[config.mk]
export PLATFORM = ihp-sg13g2
export DESIGN_NAME = de_decode_stage
export DESIGN_NICKNAME = d
export VERILOG_FILES = /design/src/rtl/de_decode_stage_pkg.sv /design/src/rtl/de_decode_stage_scoreboard.sv /design/src/rtl/de_decode_stage.sv
export SDC_FILE = /design/constraint.sdc
export NUM_CORES = 2
export LEC_CHECK = 0
export CORE_ASPECT_RATIO = 1.4
export CORE_MARGIN = 20
export CORE_UTILIZATION = 40
export DETAILED_ROUTE_END_ITERATION = 10
export DONT_BUFFER_PORTS = 1
export PLACE_DENSITY = 0.57
export SLEW_MARGIN = 25
export SYNTH_ARGS = -nofsm -noshare
export SYNTH_HDL_FRONTEND = slang
export SYNTH_SLANG_ARGS = --single-unit
[constraint.sdc]
create_clock -name clk -period 4.5 [get_ports clk]
set_input_delay 0.9 -clock clk [delete_from_list [all_inputs] [get_ports clk]]
set_output_delay 0.9 -clock clk [all_outputs]
set_load 0.05 [all_outputs]
[src/rtl/de_decode_stage_pkg.sv]
// ============================================================================
// Module  : de_decode_stage_pkg
// Brief   : Shared widths, RV32I opcodes, op-class encoding and latch layouts
//           for the decode stage.
// Revision: 1.0 - initial release
// ============================================================================
`default_nettype none

package de_decode_stage_pkg;

    localparam int DBITS   = 32;
    localparam int REGNO   = 32;
    localparam int SB_BITS = 2;
    localparam int RBITS   = $clog2(REGNO);

    localparam logic [DBITS-1:0] c_BUS_CANARY_VALUE = 32'hC0DE_CAFE;

    localparam logic [6:0] c_OPC_LUI    = 7'b0110111;
    localparam logic [6:0] c_OPC_AUIPC  = 7'b0010111;
    localparam logic [6:0] c_OPC_JAL    = 7'b1101111;
    localparam logic [6:0] c_OPC_JALR   = 7'b1100111;
    localparam logic [6:0] c_OPC_BRANCH = 7'b1100011;
    localparam logic [6:0] c_OPC_LOAD   = 7'b0000011;
    localparam logic [6:0] c_OPC_STORE  = 7'b0100011;
    localparam logic [6:0] c_OPC_OPIMM  = 7'b0010011;
    localparam logic [6:0] c_OPC_OP     = 7'b0110011;

    typedef enum logic [3:0] {
        OP_NONE    = 4'd0,
        OP_LUI     = 4'd1,
        OP_AUIPC   = 4'd2,
        OP_JAL     = 4'd3,
        OP_JALR    = 4'd4,
        OP_BRANCH  = 4'd5,
        OP_LOAD    = 4'd6,
        OP_STORE   = 4'd7,
        OP_OPIMM   = 4'd8,
        OP_OP      = 4'd9,
        OP_ILLEGAL = 4'd15
    } op_class_e;

    typedef struct packed {
        logic [31:0]      inst;
        logic [DBITS-1:0] pc;
        logic [DBITS-1:0] pcplus;
        logic [31:0]      inst_count;
        logic [31:0]      canary;
    } fe_latch_t;

    typedef struct packed {
        logic             valid;
        op_class_e        op;
        logic [31:0]      inst;
        logic [DBITS-1:0] pc;
        logic [DBITS-1:0] pcplus;
        logic [DBITS-1:0] rs1_val;
        logic [DBITS-1:0] rs2_val;
        logic [DBITS-1:0] imm;
        logic [RBITS-1:0] rd;
        logic             wr_rd;
        logic             illegal;
        logic [31:0]      inst_count;
        logic [31:0]      canary;
    } de_latch_t;

    localparam int FE_LATCH_WIDTH = $bits(fe_latch_t);
    localparam int DE_LATCH_WIDTH = $bits(de_latch_t);
    localparam int WB_WIDTH       = 1 + RBITS + DBITS;

    function automatic op_class_e classify(input logic [6:0] opcode);
        case (opcode)
            c_OPC_LUI:    return OP_LUI;
            c_OPC_AUIPC:  return OP_AUIPC;
            c_OPC_JAL:    return OP_JAL;
            c_OPC_JALR:   return OP_JALR;
            c_OPC_BRANCH: return OP_BRANCH;
            c_OPC_LOAD:   return OP_LOAD;
            c_OPC_STORE:  return OP_STORE;
            c_OPC_OPIMM:  return OP_OPIMM;
            c_OPC_OP:     return OP_OP;
            default:      return OP_ILLEGAL;
        endcase
    endfunction

endpackage

`default_nettype wire

[src/rtl/de_decode_stage_scoreboard.sv]
// ============================================================================
// Module  : de_scoreboard
// Brief   : Per-register in-flight writer counters with issue increment,
//           WB retire decrement and busy/full queries.
// Revision: 1.0 - initial release
// ============================================================================
`default_nettype none

module de_scoreboard #(
    parameter int REGNO   = 32,
    parameter int SB_BITS = 2,
    parameter int RBITS   = $clog2(REGNO)
) (
    input  logic               clk,
    input  logic               reset,
    input  logic               i_inc_en,
    input  logic [RBITS-1:0]   i_inc_reg,
    input  logic               i_dec_en,
    input  logic [RBITS-1:0]   i_dec_reg,
    input  logic [RBITS-1:0]   i_rs1,
    input  logic [RBITS-1:0]   i_rs2,
    input  logic [RBITS-1:0]   i_rd,
    output logic [SB_BITS-1:0] o_rs1_cnt,
    output logic [SB_BITS-1:0] o_rs2_cnt,
    output logic               o_rd_full
);

    localparam logic [SB_BITS-1:0] c_CNT_MAX = '1;

    logic [SB_BITS-1:0] r_cnt      [REGNO];
    logic [SB_BITS-1:0] w_cnt_next [REGNO];
    logic [REGNO-1:0]   w_inc_hit;
    logic [REGNO-1:0]   w_dec_hit;
    logic               w_dec_underflow;

    always_comb begin
        w_inc_hit       = i_inc_en ? (REGNO'(1) << i_inc_reg) : '0;
        w_dec_hit       = i_dec_en ? (REGNO'(1) << i_dec_reg) : '0;
        w_dec_underflow = 1'b0;
        for (int i = 0; i < REGNO; i++) begin
            w_cnt_next[i] = r_cnt[i];
            // x0 is never tracked; simultaneous inc/dec cancel out
            if (i != 0) begin
                if (w_inc_hit[i] && !w_dec_hit[i]) begin
                    w_cnt_next[i] = r_cnt[i] + SB_BITS'(1);
                end else if (w_dec_hit[i] && !w_inc_hit[i]) begin
                    if (r_cnt[i] == '0) begin
                        w_dec_underflow = 1'b1;
                    end else begin
                        w_cnt_next[i] = r_cnt[i] - SB_BITS'(1);
                    end
                end
            end
        end
    end

    always_ff @(posedge clk or negedge reset) begin
        if (!reset) begin
            for (int i = 0; i < REGNO; i++) begin
                r_cnt[i] <= '0;
            end
        end else begin
            for (int i = 0; i < REGNO; i++) begin
                r_cnt[i] <= w_cnt_next[i];
            end
        end
    end

    assign o_rs1_cnt = r_cnt[i_rs1];
    assign o_rs2_cnt = r_cnt[i_rs2];
    assign o_rd_full = (r_cnt[i_rd] == c_CNT_MAX);

`ifndef SYNTHESIS
    a_no_underflow: assert property (@(posedge clk) disable iff (!reset) !w_dec_underflow);
`endif

endmodule

`default_nettype wire

[src/rtl/de_decode_stage.sv]
// ============================================================================
// Module  : de_decode_stage
// Brief   : RV32I decode stage: decode, regfile read/write, RAW scoreboard,
//           fetch stall, branch squash and registered DE latch.
//           Optional macro DE_WB_BYPASS_EN forwards same-cycle WB writes.
// Revision: 1.0 - initial release
// ============================================================================
`default_nettype none

module de_decode_stage
    import de_decode_stage_pkg::*;
(
    input  logic                      clk,
    input  logic                      reset,
    input  logic [FE_LATCH_WIDTH-1:0] from_FE_latch,
    input  logic                      from_AGEX_to_DE,
    input  logic [WB_WIDTH-1:0]       from_WB_to_DE,
    output logic                      from_DE_to_FE,
    output logic [DE_LATCH_WIDTH-1:0] DE_latch_out,
    output logic                      canary_err
);

    fe_latch_t          w_fe;
    logic               w_wb_en;
    logic [RBITS-1:0]   w_wb_reg;
    logic [DBITS-1:0]   w_wb_data;
    logic               w_wb_wr;

    logic               w_valid;
    logic [RBITS-1:0]   w_rs1;
    logic [RBITS-1:0]   w_rs2;
    logic [RBITS-1:0]   w_rd;
    op_class_e          w_op;
    logic [DBITS-1:0]   w_imm;
    logic               w_use_rs1;
    logic               w_use_rs2;
    logic               w_writes;
    logic               w_wr_rd;
    logic               w_illegal;

    logic [DBITS-1:0]   w_rs1_val;
    logic [DBITS-1:0]   w_rs2_val;
    logic               w_rs1_fwd;
    logic               w_rs2_fwd;
    logic [SB_BITS-1:0] w_rs1_cnt;
    logic [SB_BITS-1:0] w_rs2_cnt;
    logic               w_rs1_busy;
    logic               w_rs2_busy;
    logic               w_rd_full;
    logic               w_hazard;
    logic               w_issue;

    de_latch_t          w_de_next;
    de_latch_t          r_de;
    logic [DBITS-1:0]   r_regs [REGNO];
    logic               r_canary_err;

    assign w_fe                            = fe_latch_t'(from_FE_latch);
    assign {w_wb_en, w_wb_reg, w_wb_data}  = from_WB_to_DE;
    assign w_wb_wr                         = w_wb_en && (w_wb_reg != '0);

    assign w_valid = (w_fe.inst != '0);
    assign w_rs1   = w_fe.inst[19:15];
    assign w_rs2   = w_fe.inst[24:20];
    assign w_rd    = w_fe.inst[11:7];

    always_comb begin
        w_op      = classify(w_fe.inst[6:0]);
        w_imm     = '0;
        w_use_rs1 = 1'b0;
        w_use_rs2 = 1'b0;
        w_writes  = 1'b0;
        w_illegal = 1'b0;
        case (w_op)
            OP_LUI, OP_AUIPC: begin
                w_imm    = {w_fe.inst[31:12], 12'b0};
                w_writes = 1'b1;
            end
            OP_JAL: begin
                w_imm    = {{11{w_fe.inst[31]}}, w_fe.inst[31], w_fe.inst[19:12],
                            w_fe.inst[20], w_fe.inst[30:21], 1'b0};
                w_writes = 1'b1;
            end
            OP_JALR, OP_LOAD, OP_OPIMM: begin
                w_imm     = {{20{w_fe.inst[31]}}, w_fe.inst[31:20]};
                w_use_rs1 = 1'b1;
                w_writes  = 1'b1;
            end
            OP_BRANCH: begin
                w_imm     = {{19{w_fe.inst[31]}}, w_fe.inst[31], w_fe.inst[7],
                             w_fe.inst[30:25], w_fe.inst[11:8], 1'b0};
                w_use_rs1 = 1'b1;
                w_use_rs2 = 1'b1;
            end
            OP_STORE: begin
                w_imm     = {{20{w_fe.inst[31]}}, w_fe.inst[31:25], w_fe.inst[11:7]};
                w_use_rs1 = 1'b1;
                w_use_rs2 = 1'b1;
            end
            OP_OP: begin
                w_use_rs1 = 1'b1;
                w_use_rs2 = 1'b1;
                w_writes  = 1'b1;
            end
            default: begin
                w_illegal = 1'b1;
            end
        endcase
    end

    assign w_wr_rd = w_writes && (w_rd != '0);

    // Register read; x0 is never written so it always reads zero
    always_comb begin
        w_rs1_val = r_regs[w_rs1];
        w_rs2_val = r_regs[w_rs2];
        w_rs1_fwd = 1'b0;
        w_rs2_fwd = 1'b0;
`ifdef DE_WB_BYPASS_EN
        w_rs1_fwd = w_wb_wr && (w_wb_reg == w_rs1);
        w_rs2_fwd = w_wb_wr && (w_wb_reg == w_rs2);
        if (w_rs1_fwd) w_rs1_val = w_wb_data;
        if (w_rs2_fwd) w_rs2_val = w_wb_data;
`endif
    end

    de_scoreboard #(
        .REGNO   (REGNO),
        .SB_BITS (SB_BITS),
        .RBITS   (RBITS)
    ) u_sb (
        .clk       (clk),
        .reset     (reset),
        .i_inc_en  (w_issue && w_wr_rd),
        .i_inc_reg (w_rd),
        .i_dec_en  (w_wb_wr),
        .i_dec_reg (w_wb_reg),
        .i_rs1     (w_rs1),
        .i_rs2     (w_rs2),
        .i_rd      (w_rd),
        .o_rs1_cnt (w_rs1_cnt),
        .o_rs2_cnt (w_rs2_cnt),
        .o_rd_full (w_rd_full)
    );

    // A forwarded source sees its counter one lower: the retiring writer is done
    assign w_rs1_busy = ((w_rs1_cnt - SB_BITS'(w_rs1_fwd)) != '0);
    assign w_rs2_busy = ((w_rs2_cnt - SB_BITS'(w_rs2_fwd)) != '0);

    assign w_hazard = w_valid && ((w_use_rs1 && w_rs1_busy) ||
                                  (w_use_rs2 && w_rs2_busy) ||
                                  (w_wr_rd && w_rd_full));
    assign w_issue  = w_valid && !w_hazard && !from_AGEX_to_DE;

    assign from_DE_to_FE = w_hazard && !from_AGEX_to_DE;

    always_comb begin
        w_de_next = '0;
        if (w_issue) begin
            w_de_next.valid      = 1'b1;
            w_de_next.op         = w_op;
            w_de_next.inst       = w_fe.inst;
            w_de_next.pc         = w_fe.pc;
            w_de_next.pcplus     = w_fe.pcplus;
            w_de_next.rs1_val    = w_rs1_val;
            w_de_next.rs2_val    = w_rs2_val;
            w_de_next.imm        = w_imm;
            w_de_next.rd         = w_rd;
            w_de_next.wr_rd      = w_wr_rd;
            w_de_next.illegal    = w_illegal;
            w_de_next.inst_count = w_fe.inst_count;
            w_de_next.canary     = w_fe.canary;
        end
    end

    always_ff @(posedge clk or negedge reset) begin
        if (!reset) begin
            r_de         <= '0;
            r_canary_err <= 1'b0;
            for (int i = 0; i < REGNO; i++) begin
                r_regs[i] <= '0;
            end
        end else begin
            r_de <= w_de_next;
            if (w_valid && (w_fe.canary != c_BUS_CANARY_VALUE)) begin
                r_canary_err <= 1'b1;
            end
            if (w_wb_wr) begin
                r_regs[w_wb_reg] <= w_wb_data;
            end
        end
    end

    assign DE_latch_out = r_de;
    assign canary_err   = r_canary_err;

endmodule

`default_nettype wire
[ihp-sg13g2_excerpts/config.mk]
# From ihp-sg13g2/config.mk (excerpt)
# The design's config.mk overrides what is set with ?=.
export DONT_USE_CELLS += \
sg13g2_lgcp_1 \
sg13g2_sighold \
sg13g2_slgcp_1 \
sg13g2_dfrbp_2
export CORE_MARGIN ?= 17.5
export PLACE_DENSITY ?= 0.65
export MIN_ROUTING_LAYER    ?= Metal2
export MAX_ROUTING_LAYER    ?= Metal5
[ihp-sg13g2_excerpts/tech.lef]
# From ihp-sg13g2/lef/sg13g2_tech.lef (excerpt)
LAYER Metal1
  TYPE ROUTING ;
  DIRECTION HORIZONTAL ;
  PITCH 0.42 ;
  WIDTH 0.16 ;
END Metal1
LAYER Metal2
  TYPE ROUTING ;
  DIRECTION VERTICAL ;
  PITCH 0.48 ;
  WIDTH 0.20 ;
END Metal2
LAYER Metal3
  TYPE ROUTING ;
  DIRECTION HORIZONTAL ;
  PITCH 0.42 ;
  WIDTH 0.20 ;
END Metal3
LAYER Metal4
  TYPE ROUTING ;
  DIRECTION VERTICAL ;
  PITCH 0.48 ;
  WIDTH 0.20 ;
END Metal4
LAYER Metal5
  TYPE ROUTING ;
  DIRECTION HORIZONTAL ;
  PITCH 0.42 ;
  WIDTH 0.20 ;
END Metal5
# From ihp-sg13g2/lef/sg13g2_stdcell.lef (excerpt)
SITE CoreSite
  CLASS CORE ;
  SIZE 0.48 BY 3.78 ;
END CoreSite
[ihp-sg13g2_excerpts/setRC.tcl]
# From ihp-sg13g2/setRC.tcl (excerpt)
# Resistance in kohm and capacitance in pF, per um of wire. Final timing uses extracted values instead.
set_layer_rc -layer Metal2 -resistance 2.53519E-03 -capacitance 1.69121E-04
set_layer_rc -layer Metal3 -resistance 1.54329E-03 -capacitance 1.82832E-04
set_layer_rc -layer Metal4 -resistance 6.31424E-04 -capacitance 1.66454E-04
set_layer_rc -layer Metal5 -resistance 6.84051E-04 -capacitance 8.57431E-05
set_wire_rc -signal -resistance 2.07259E-03 -capacitance 1.73072E-04
set_wire_rc -clock -resistance 2.48603E-03 -capacitance 1.44812E-04
[ihp-sg13g2_excerpts/cells.lib]
/* Parts of the Liberty data used for synthesis and timing (excerpt, values as in the source). It
   holds, for a selection of cell families, the type with the most total area after synthesis. It
   also covers part of the worst setup path after synthesis. Delay tables are given for some arcs of
   that path, cut to the rows and columns near its slews and loads. Further tables are examples,
   with their first few index points only. Everything else is left out. */
/* ihp-sg13g2/lib/sg13g2_stdcell_typ_1p20V_25C.lib */
library (sg13g2_stdcell_typ_1p20V_25C) {
  delay_model : table_lookup;
  capacitive_load_unit (1,pf);
  leakage_power_unit : "1pW";
  time_unit : "1ns";
  voltage_unit : "1V";
  nom_temperature : 25;
  nom_voltage : 1.2;
  operating_conditions (sg13g2_stdcell_typ_1p20V_25C) {
    process : 1;
    temperature : 25;
    voltage : 1.2;
  }
  power_lut_template (POWER_7x7ds1) {
    variable_1 : input_transition_time;
    variable_2 : total_output_net_capacitance;
  }
  lu_table_template (TIMING_DELAY_7x7ds1) {
    variable_1 : input_net_transition;
    variable_2 : total_output_net_capacitance;
  }
  power_lut_template (passive_POWER_7x1ds1) {
    variable_1 : input_transition_time;
  }
  cell (sg13g2_a21oi_1) {
    area : 9.072;
    cell_leakage_power : 114.477;
    pin (Y) {
      direction : "output";
      function : "!((A1*A2)+B1)";
      timing () {
        related_pin : "A1";
        timing_sense : negative_unate;
        timing_type : combinational;
        cell_rise (TIMING_DELAY_7x7ds1) {
          index_1 ("0.0186, 0.0966");
          index_2 ("0.039, 0.0648");
          values ( \
            "0.268736, 0.417645", \
            "0.301619, 0.450773" \
          );
        }
      }
    }
    pin (A1) {
      direction : "input";
      capacitance : 0.00301392;
    }
    pin (A2) {
      direction : "input";
      capacitance : 0.00304949;
    }
    pin (B1) {
      direction : "input";
      capacitance : 0.00287829;
    }
  }
  cell (sg13g2_and2_1) {
    area : 9.072;
    cell_leakage_power : 137.61;
    pin (X) {
      direction : "output";
      function : "(A*B)";
    }
    pin (A) {
      direction : "input";
      capacitance : 0.00254256;
    }
    pin (B) {
      direction : "input";
      capacitance : 0.00253612;
    }
  }
  cell (sg13g2_and4_1) {
    area : 14.5152;
    pin (X) {
      direction : "output";
      function : "(A*B*C*D)";
      timing () {
        related_pin : "B";
        timing_sense : positive_unate;
        timing_type : combinational;
        cell_rise (TIMING_DELAY_7x7ds1) {
          index_1 ("0.0186, 0.0966, 0.174");
          index_2 ("0.001, 0.0234");
          values ( \
            "0.127583, 0.210797", \
            "0.157046, 0.240545", \
            "0.18056, 0.26552" \
          );
        }
      }
    }
    pin (A) {
      direction : "input";
      capacitance : 0.00236977;
    }
    pin (B) {
      direction : "input";
      capacitance : 0.00249579;
    }
    pin (C) {
      direction : "input";
      capacitance : 0.00249119;
    }
    pin (D) {
      direction : "input";
      capacitance : 0.00249915;
    }
  }
  cell (sg13g2_buf_1) {
    area : 7.2576;
    cell_leakage_power : 110.317;
    pin (X) {
      direction : "output";
      function : "A";
      timing () {
        related_pin : "A";
        timing_sense : positive_unate;
        timing_type : combinational;
        cell_rise (TIMING_DELAY_7x7ds1) {
          index_1 ("0.0186, 0.0966");
          index_2 ("0.001, 0.0234, 0.039");
          values ( \
            "0.0497009, 0.115315, 0.158891", \
            "0.0829743, 0.149228, 0.192875" \
          );
        }
      }
    }
    pin (A) {
      direction : "input";
      capacitance : 0.00226339;
    }
  }
  cell (sg13g2_dfrbpq_1) {
    area : 48.9888;
    cell_leakage_power : 510.516;
    pin (Q) {
      direction : "output";
      function : "IQ";
    }
    pin (CLK) {
      direction : "input";
      capacitance : 0.00276968;
      internal_power () {
        rise_power (passive_POWER_7x1ds1) {
          index_1 ("0.0186, 0.0966, 0.174");
          values ( \
            "0.0110468, 0.0106605, 0.0106869" \
          );
        }
      }
    }
    pin (D) {
      direction : "input";
      capacitance : 0.00141962;
    }
    pin (RESET_B) {
      direction : "input";
      capacitance : 0.00508666;
    }
    ff (IQ,IQN) {
      clear : "RESET_B'";
      clocked_on : "CLK";
      next_state : "D";
    }
  }
  cell (sg13g2_mux4_1) {
    area : 38.1024;
    cell_leakage_power : 464.975;
    pin (X) {
      direction : "output";
      function : "(A0*(!S0*!S1))+(A1*(S0*!S1))+(A2*(!S0*S1))+(A3*(S0*S1))";
      internal_power () {
        related_pin : "S1";
        rise_power (POWER_7x7ds1) {
          index_1 ("0.0186, 0.0966, 0.174");
          index_2 ("0.001, 0.0234, 0.039");
          values ( \
            "0.00743647, 0.00773567, 0.00778137", \
            "0.00772987, 0.00809227, 0.00811607", \
            "0.00800182, 0.00827592, 0.00834792" \
          );
        }
      }
    }
    pin (A0) {
      direction : "input";
      capacitance : 0.0027824;
    }
    pin (A1) {
      direction : "input";
      capacitance : 0.00275974;
    }
    pin (A2) {
      direction : "input";
      capacitance : 0.00278105;
    }
    pin (A3) {
      direction : "input";
      capacitance : 0.00284281;
    }
    pin (S0) {
      direction : "input";
      capacitance : 0.00824878;
    }
    pin (S1) {
      direction : "input";
      capacitance : 0.00501805;
    }
  }
  cell (sg13g2_nand2_1) {
    area : 7.2576;
    pin (Y) {
      direction : "output";
      function : "!(A*B)";
      timing () {
        related_pin : "A";
        timing_sense : negative_unate;
        timing_type : combinational;
        cell_fall (TIMING_DELAY_7x7ds1) {
          index_1 ("0.0186, 0.0966, 0.174");
          index_2 ("0.001, 0.0234, 0.039");
          values ( \
            "0.0301493, 0.124142, 0.187883", \
            "0.0529312, 0.165599, 0.230177", \
            "0.0657727, 0.201198, 0.27019" \
          );
        }
      }
    }
    pin (A) {
      direction : "input";
      capacitance : 0.00288593;
    }
    pin (B) {
      direction : "input";
      capacitance : 0.00297812;
    }
  }
  cell (sg13g2_o21ai_1) {
    area : 9.072;
    pin (Y) {
      direction : "output";
      function : "!((A1+A2)*B1)";
      timing () {
        related_pin : "A2";
        timing_sense : negative_unate;
        timing_type : combinational;
        cell_rise (TIMING_DELAY_7x7ds1) {
          index_1 ("0.0186, 0.0966");
          index_2 ("0.001, 0.0234, 0.039");
          values ( \
            "0.0584838, 0.216364, 0.323736", \
            "0.0878974, 0.251992, 0.359716" \
          );
        }
      }
    }
    pin (A1) {
      direction : "input";
      capacitance : 0.00337155;
    }
    pin (A2) {
      direction : "input";
      capacitance : 0.0033406;
    }
    pin (B1) {
      direction : "input";
      capacitance : 0.00320963;
    }
  }
}
* Yosys cells after proc, flatten, opt, wreduce, memory -nomap -nowiden
Cells that the tools add are included.
** Storage, ports and cells
- Register bits :: 1355
- Output and inout port bits :: 270
- Word-level logic and storage cells :: 565
- Input bits :: 201
** Cells by class
- Equal/unequal tests :: 51
- Bitwise logic cells :: 4
- Order comparisons :: 5
- Shift-type cells :: 2
- Reduce and logical (&&, ||, !) cells :: 244
- $add $sub $neg :: 62
- Mux-type cells :: 120
** Operator list (number)
- 1024-bit bitwise mux :: 1
- 32-bit binary-select mux with 5-bit select :: 2
- 268-bit two-way mux :: 1
- 32-bit two-way mux :: 7
- 2-bit two-way mux :: 99
- 32-bit demux with 5-bit select :: 1
- 32-bit case mux with 5 select lines :: 1
- 1-bit logical AND :: 74
- 2-bit nonzero test :: 33
- 1-bit zero test :: 64
- 1-bit by 5-bit left shift with 32-bit output (first input constant) :: 2
- 2-bit by 1-bit adder with 2-bit output (second input constant) :: 31
- 2-bit zero test :: 31
- 2-bit by 1-bit != test with 1-bit output (second input constant) :: 31
- 2-bit AND reduction :: 31
- 2-bit by 1-bit subtractor with 2-bit output (second input constant) :: 31
- 4-bit case mux with 9 select lines :: 1
- 32-bit != test (second input constant) :: 1
- 32-bit nonzero test :: 1
- 2-bit binary-select mux with 5-bit select :: 3
- 6-bit >= comparator (second input constant) :: 4
- 5-bit inverter with 6-bit output :: 4
- 7-bit by 6-bit == test with 1-bit output (second input constant) :: 3
- 7-bit == test (second input constant) :: 3
- other kinds (16) :: 28

* Logic depth before layout (Yosys ltp)
- Depth in word-level cells :: 18
- Gate-level depth with buffers :: 17

* By module
From an unflattened synthesis, not the netlist that was laid out.
** Second synthesis, totals
- Cell total of the unflattened synthesis :: 5074
- Area, all modules :: 126162.6 um^2
** Modules (own cells, without submodules)
- de_decode_stage :: area an instance 116185.3 um^2, instances 1, seq. area each 61529.9 um^2, cells an instance 4436
- de_scoreboard :: area an instance 9977.3 um^2, instances 1, seq. area each 3037.3 um^2, cells an instance 638

* Least setup slack after synthesis
OpenSTA, ideal clock, no wires.
- Kind :: input -> output
- From :: in from_FE_latch[144]
- To :: out from_DE_to_FE
- Data arrival time :: 2.330 ns
- Setup slack :: 1.270 ns
- Stages :: 12
- Data required time :: 3.600 ns
- Path buffers :: 4
- Cell sequence :: inv_2 > buf_8 > mux4_1 > a22oi_1 > and4_1 > a21oi_2 > o21ai_1 > buf_1 > buf_4 > buf_8 > nand2_1 > a21oi_1
** On the way
- Word-level cells in the longest chain between the ends :: 10
** RTL lines
- start: declaration :: RTL line de_decode_stage.sv:15 : input logic [FE_LATCH_WIDTH-1:0] from_FE_latch,
- 5-bit inverter with 6-bit output (not written as such) :: RTL line de_decode_stage_scoreboard.sv:69 : assign o_rs1_cnt = r_cnt[i_rs1];
- 2-bit binary-select mux with 5-bit select :: RTL line de_decode_stage_scoreboard.sv:69
- 2-bit two-way mux (not written as such) (2 in a row) :: RTL line de_decode_stage_scoreboard.sv:69
- 2-bit nonzero test :: RTL line de_decode_stage.sv:147 : assign w_rs1_busy = ((w_rs1_cnt - SB_BITS'(w_rs1_fwd)) != '0);
- 1-bit logical AND :: RTL line de_decode_stage.sv:150 : assign w_hazard = w_valid && ((w_use_rs1 && w_rs1_busy) ||
- 1-bit logical OR :: RTL line de_decode_stage.sv:150
- 1-bit logical OR :: RTL line de_decode_stage.sv:151 : (w_use_rs2 && w_rs2_busy) ||
- 1-bit logical AND * :: RTL line de_decode_stage.sv:150
- 1-bit logical AND * :: RTL line de_decode_stage.sv:155 : assign from_DE_to_FE = w_hazard && !from_AGEX_to_DE;
- end: declaration :: RTL line de_decode_stage.sv:18 : output logic from_DE_to_FE,
Mark *: on every way between the ends. The rest lies on a longest branch, timed or not. The select of a mux whose other input is x is not followed.

* Worst setup path in the final report
- From :: in from_FE_latch[143]
- To :: out from_DE_to_FE
Same word-level chain as after synthesis.

* Use of the excerpt's cells after synthesis
** Cells by type
- dfrbpq_1 :: number 1318, area 64567.2 um^2
- mux4_1 :: number 587, area 22366.1 um^2
- buf_1 :: number 364, area 2641.8 um^2
- and2_1 :: number 223, area 2023.1 um^2
- a21oi_1 :: number 173, area 1569.5 um^2
- o21ai_1 :: number 118, area 1070.5 um^2
- nand2_1 :: number 95, area 689.5 um^2
- and4_1 :: number 5, area 72.6 um^2
- types not in the excerpt (30) :: number 1993, area 28961.7 um^2
- all cells :: number 4876, area 123961.8 um^2

* Cell delays on the worst setup path before layout
OpenSTA, ideal clock, no wires.
** Start of the path
- Kind :: input -> output
- Arrival at the input port :: 0.9000 ns
** Arc by arc
- inv_2 :: pins A->Y, edges fall->rise, input transition 0.0000 ns, load capacitance 0.0185 pF, cell delay 0.0371 ns, output arrival 0.9371 ns
- buf_8 :: pins A->X, edges rise->rise, input transition 0.0414 ns, load capacitance 0.0567 pF, cell delay 0.0888 ns, output arrival 1.0259 ns
- mux4_1 :: pins S0->X, edges rise->fall, input transition 0.0422 ns, load capacitance 0.0030 pF, cell delay 0.2138 ns, output arrival 1.2398 ns
- a22oi_1 :: pins B2->Y, edges fall->rise, input transition 0.0384 ns, load capacitance 0.0025 pF, cell delay 0.0651 ns, output arrival 1.3049 ns
- and4_1 :: pins B->X, edges rise->rise, input transition 0.0634 ns, load capacitance 0.0083 pF, cell delay 0.1717 ns, output arrival 1.4766 ns
- a21oi_2 :: pins B1->Y, edges rise->fall, input transition 0.0595 ns, load capacitance 0.0092 pF, cell delay 0.0424 ns, output arrival 1.5190 ns
- o21ai_1 :: pins A2->Y, edges fall->rise, input transition 0.0518 ns, load capacitance 0.0023 pF, cell delay 0.0803 ns, output arrival 1.5993 ns
- buf_1 :: pins A->X, edges rise->rise, input transition 0.0645 ns, load capacitance 0.0077 pF, cell delay 0.0891 ns, output arrival 1.6884 ns
- buf_4 :: pins A->X, edges rise->rise, input transition 0.0429 ns, load capacitance 0.0605 pF, cell delay 0.1327 ns, output arrival 1.8211 ns
- buf_8 :: pins A->X, edges rise->rise, input transition 0.0761 ns, load capacitance 0.0520 pF, cell delay 0.1039 ns, output arrival 1.9250 ns
- nand2_1 :: pins A->Y, edges rise->fall, input transition 0.0412 ns, load capacitance 0.0060 pF, cell delay 0.0587 ns, output arrival 1.9837 ns
- a21oi_1 :: pins A1->Y, edges fall->rise, input transition 0.0509 ns, load capacitance 0.0500 pF, cell delay 0.3459 ns, output arrival 2.3296 ns
** At the end point
- Data arrival time :: 2.3296 ns
- Data required time :: 3.6000 ns
- Setup slack :: 1.2704 ns

==> metrics.txt <==
# TYPE chip_impl_metric gauge
chip_impl_info{name="status",value="finished, violations left"} 1
chip_impl_info{name="violated_checks",value="capacitance limit, fanout limit"} 1
chip_impl_metric{name="synth.yosys.seq_area_share",unit="%"} 52.1
chip_impl_metric{name="detail_route.vias_per_cell",unit=""} 8.17
chip_impl_metric{name="drv_fanout",unit=""} 4
chip_impl_info{name="cp_slowest_cell",value="sg13g2_buf_8"} 1
chip_impl_metric{name="tritoncts.num_buffers",unit=""} 214
chip_impl_metric{name="final_min_period_over_clock_period",unit="%"} 91.0
chip_impl_metric{name="core.rowCount",unit=""} 173
chip_impl_metric{name="setup.reg_to_reg.worst_slack",unit="ns"} 2.04
chip_impl_metric{name="cts_htree_levels",unit=""} 5
chip_impl_info{name="synth_top_area_cell",value="sg13g2_dfrbpq_1"} 1
chip_impl_metric{name="timing.final.setup_violations",unit=""} 0
chip_impl_metric{name="hold_buffers",unit=""} 0
chip_impl_metric{name="timing.fmax",unit="MHz"} 244
chip_impl_metric{name="core_region_area",unit="sq mm"} 0.307
chip_impl_metric{name="design.die.area",unit="sq mm"} 0.357
chip_impl_metric{name="maximum_number_of_pins_on_one_net_before_global_route_repair",unit=""} 337
chip_impl_metric{name="fin_worst_skew",unit="ns"} 0.0168
chip_impl_metric{name="post_synthesis_net_count",unit=""} 5077
chip_impl_metric{name="timing_worst_slew_pin_value",unit="ns"} 1.51
chip_impl_metric{name="max_slew_margin",unit="%"} 39.8
chip_impl_metric{name="groute.usage.overall",unit="%"} 9.93
chip_impl_info{name="timing.critical_path.from_type",value="input pin"} 1
chip_impl_metric{name="timing.final.max_slew_violations",unit=""} 0
chip_impl_metric{name="drt_iter0_drc",unit=""} 2277
chip_impl_metric{name="grt_antenna_before_repair",unit=""} 5
chip_impl_metric{name="maxCapViolCount",unit=""} 2
chip_impl_metric{name="ys_types",unit=""} 38
chip_impl_metric{name="die_h",unit="microns"} 699
chip_impl_metric{name="path_max_fanout",unit=""} 260
chip_impl_info{name="yosys_most_used_dff",value="sg13g2_dfrbpq_1"} 1
chip_impl_metric{name="drt_first_pass_iters",unit=""} 5
chip_impl_metric{name="globalplace.congestion",unit=""} 0.477
chip_impl_metric{name="synth-warning-count",unit=""} 1
chip_impl_metric{name="totalWireLength",unit="microns"} 288000
chip_impl_metric{name="clk-insertion-delay-late",unit="ns"} 0.44
chip_impl_metric{name="cts_setup_buffers",unit=""} 0
chip_impl_info{name="crit_path_cells",value="buf_8 > nor2b_2 > a221oi_1 > o21ai_1 > and4_1 > a21oi_2 > o21ai_1 > nand2_1 > a21oi_1 > buf_8"} 1
chip_impl_metric{name="detail-route-antenna-nets",unit=""} 0
chip_impl_metric{name="finalWorstPathRequiredPeriod",unit="ns"} 4.09
chip_impl_info{name="min-delay-path-class",value="reg -> reg"} 1
chip_impl_metric{name="timing.critical_path.slowest_cell_delay",unit="ns"} 0.73
chip_impl_metric{name="via_count_of_the_first_global_routing_pass",unit=""} 42900
chip_impl_metric{name="cts_num_sinks",unit=""} 1318
chip_impl_metric{name="syn_avg_cell_area",unit="sq um"} 25.4
chip_impl_metric{name="top_level_ports",unit=""} 471
chip_impl_metric{name="globalRoute.totalOverflow",unit=""} 0
chip_impl_metric{name="vdd.ir_drop.worst",unit="mV"} 4.18
chip_impl_info{name="most_frequently_used_cell_type_in_the_post_synthesis_netlist",value="sg13g2_dfrbpq_1"} 1
chip_impl_info{name="synth_top_cells_by_area",value="sg13g2_dfrbpq_1 (52%), sg13g2_mux4_1 (18%), sg13g2_mux2_1 (15%)"} 1
chip_impl_metric{name="hold_viol_final",unit=""} 0
chip_impl_metric{name="cts_max_path_buffers",unit=""} 4
chip_impl_metric{name="cellLeakagePower",unit="nW"} 12000
chip_impl_metric{name="grt_pass1_wl",unit="microns"} 397000
chip_impl_metric{name="ctsResizeCount",unit=""} 0
chip_impl_info{name="cts_tree",value="done"} 1
chip_impl_info{name="worstSetupPathType",value="in -> out"} 1
chip_impl_info{name="cp-end-kind",value="primary output"} 1
chip_impl_metric{name="holdWs",unit="ns"} 0.324
chip_impl_metric{name="cp.arrival",unit="ns"} 3.19
chip_impl_metric{name="num-nets-final",unit=""} 5248
chip_impl_metric{name="initial_core_util",unit="%"} 40.3
chip_impl_metric{name="drive_gt1_share",unit="%"} 6.39
chip_impl_metric{name="place.port_buffers",unit=""} 0
chip_impl_metric{name="data_required_time_at_the_worst_endpoint",unit="ns"} 3.60
chip_impl_metric{name="area_growth",unit="%"} 6.70
chip_impl_metric{name="route.detailed.wl_per_inst",unit="microns"} 57.0
chip_impl_info{name="synth_common_cells",value="sg13g2_dfrbpq_1 (1318), sg13g2_mux2_1 (1039), sg13g2_mux4_1 (587)"} 1
chip_impl_metric{name="dpl.hpwl",unit="microns"} 189000
chip_impl_metric{name="width_of_the_chip",unit="microns"} 510
chip_impl_info{name="cts_root_buffer",value="sg13g2_buf_16"} 1
chip_impl_metric{name="route.detailed.drc",unit=""} 0
chip_impl_metric{name="synth.top_cell.area_share",unit="%"} 52.1
chip_impl_metric{name="final.setup.tns",unit="ns"} 0
chip_impl_metric{name="synthesis.instances",unit=""} 4876
chip_impl_metric{name="post_synth_instance_area",unit="sq mm"} 0.124
chip_impl_metric{name="detailroute.via_count",unit=""} 41300
chip_impl_metric{name="tap-cell-count",unit=""} 0
chip_impl_metric{name="reg_clk_slew_reported_paths",unit="ns"} 0.03
chip_impl_metric{name="synth.ff_latch_count",unit=""} 1318
chip_impl_metric{name="power.density",unit="mW/mm^2"} 257
chip_impl_info{name="grt_setup_unrepaired",value="no"} 1
-- state kept, by name (all words and copies together) (netlist names) --
| register | cells |
|---|---|
| u_sb.r_cnt | 62 |
| DE_latch_out | 263 |
| r_regs | 992 |
| canary_err | 1 |
-- worst max-delay path, delay by kind of cell --
| kind | cells | cell delay, ns |
|---|---|---|
| AO/OA/AOI/OAI | 5 | 0.52 |
| buffers and inverters | 2 | 0.87 |
| AND/OR/NAND/NOR | 3 | 0.70 |
-- worst paths after layout --
kind | to | from | cells after the start
worst min register to register | r_regs[949] | r_regs[949] | 1
worst max register to register | DE_latch_out[73] | u_sb.r_cnt[40] | 12
worst min-delay path | r_regs[949] | r_regs[949] | 1
max in group asynchronous | r_regs[709] | reset | 8
worst max-delay path | from_DE_to_FE | from_FE_latch[143] | 10
min in group asynchronous | DE_latch_out[65] | reset | 0
-- metrics by stage --
| step | setup slack [ns] | instances | total power [W] | util [%] | area [sq um] |
|---|---|---|---|---|---|
| 5_1_grt | 0.110 | 5051 | 0.0349 | 43.0 | 132000 |
| 3_5_place_dp | 0.0103 | 4783 | 0.0233 | 39.7 | 122000 |
| 3_3_place_gp | 0.112 | 4782 | 0.0232 | 39.7 | 122000 |
| 2_1_floorplan | 1.27 | 4876 | 0.0223 | - | 124000 |
| 6_report | 0.407 | 5056 | 0.0340 | 43.0 | 132000 |
| 4_1_cts | 0.133 | 5003 | 0.0340 | 42.9 | 132000 |
-- layout by cell type, fill, tap and decap left out, types with 34 or more instances in the layout --
| master | count |
|---|---|
| sg13g2_dfrbpq_1 | 1318 |
| sg13g2_nand2b_1 | 74 |
| sg13g2_nand3_1 | 74 |
| sg13g2_mux2_1 | 1039 |
| sg13g2_buf_1 | 510 |
| sg13g2_a21oi_1 | 173 |
| sg13g2_o21ai_1 | 118 |
| sg13g2_nand3b_1 | 34 |
| sg13g2_nand4_1 | 66 |
| sg13g2_and2_1 | 223 |
| sg13g2_nor2b_1 | 63 |
| sg13g2_inv_1 | 73 |
| sg13g2_nand2_1 | 95 |
| sg13g2_buf_2 | 38 |
| sg13g2_nor2_1 | 142 |
| sg13g2_mux4_1 | 587 |
| sg13g2_a22oi_1 | 42 |
| sg13g2_buf_16 | 219 |
-- power breakdown --
group	switching, W	internal [W]
Clock	0.00368	0.00708
Sequential	0.00128	0.0184
Combinational	0.00123	0.00230
Total	0.00619	0.0278
-- cell type report --
type,instances,area (sq um)
antenna,5,27.2
clock buffer,219,9930
clock inverter,1,7.26
fill,16800,175000
inverter,77,441
multi-input combinational,2867,52800
sequential,1318,64600
timing repair buffer,569,4460
-- logic make-up after synthesis --
| kind of cell | after synthesis | synth area share (%) |
|---|---|---|
| xor gates and xnor gates | 2 | 0.0234 |
| buffers and inverters | 691 | 5.30 |
| AOI/OAI and AO/OA | 370 | 2.93 |
| DFF | 1318 | 52.1 |
| muxes | 1626 | 33.3 |
| and+or+nand+nor | 869 | 6.41 |
-- metal layers --
layer   vias up  track usage [%]  share of wire (%)  wire length (microns)
Metal1    20000                -                  -                      -
Metal5        -                0              0.050                    145
Metal2    20400             23.7                 51                 147000
Metal3      890             16.5                 46                 134000
Metal4       21           0.0869                2.4                   6970
Note: power is estimated with default switching activity, not from simulation.
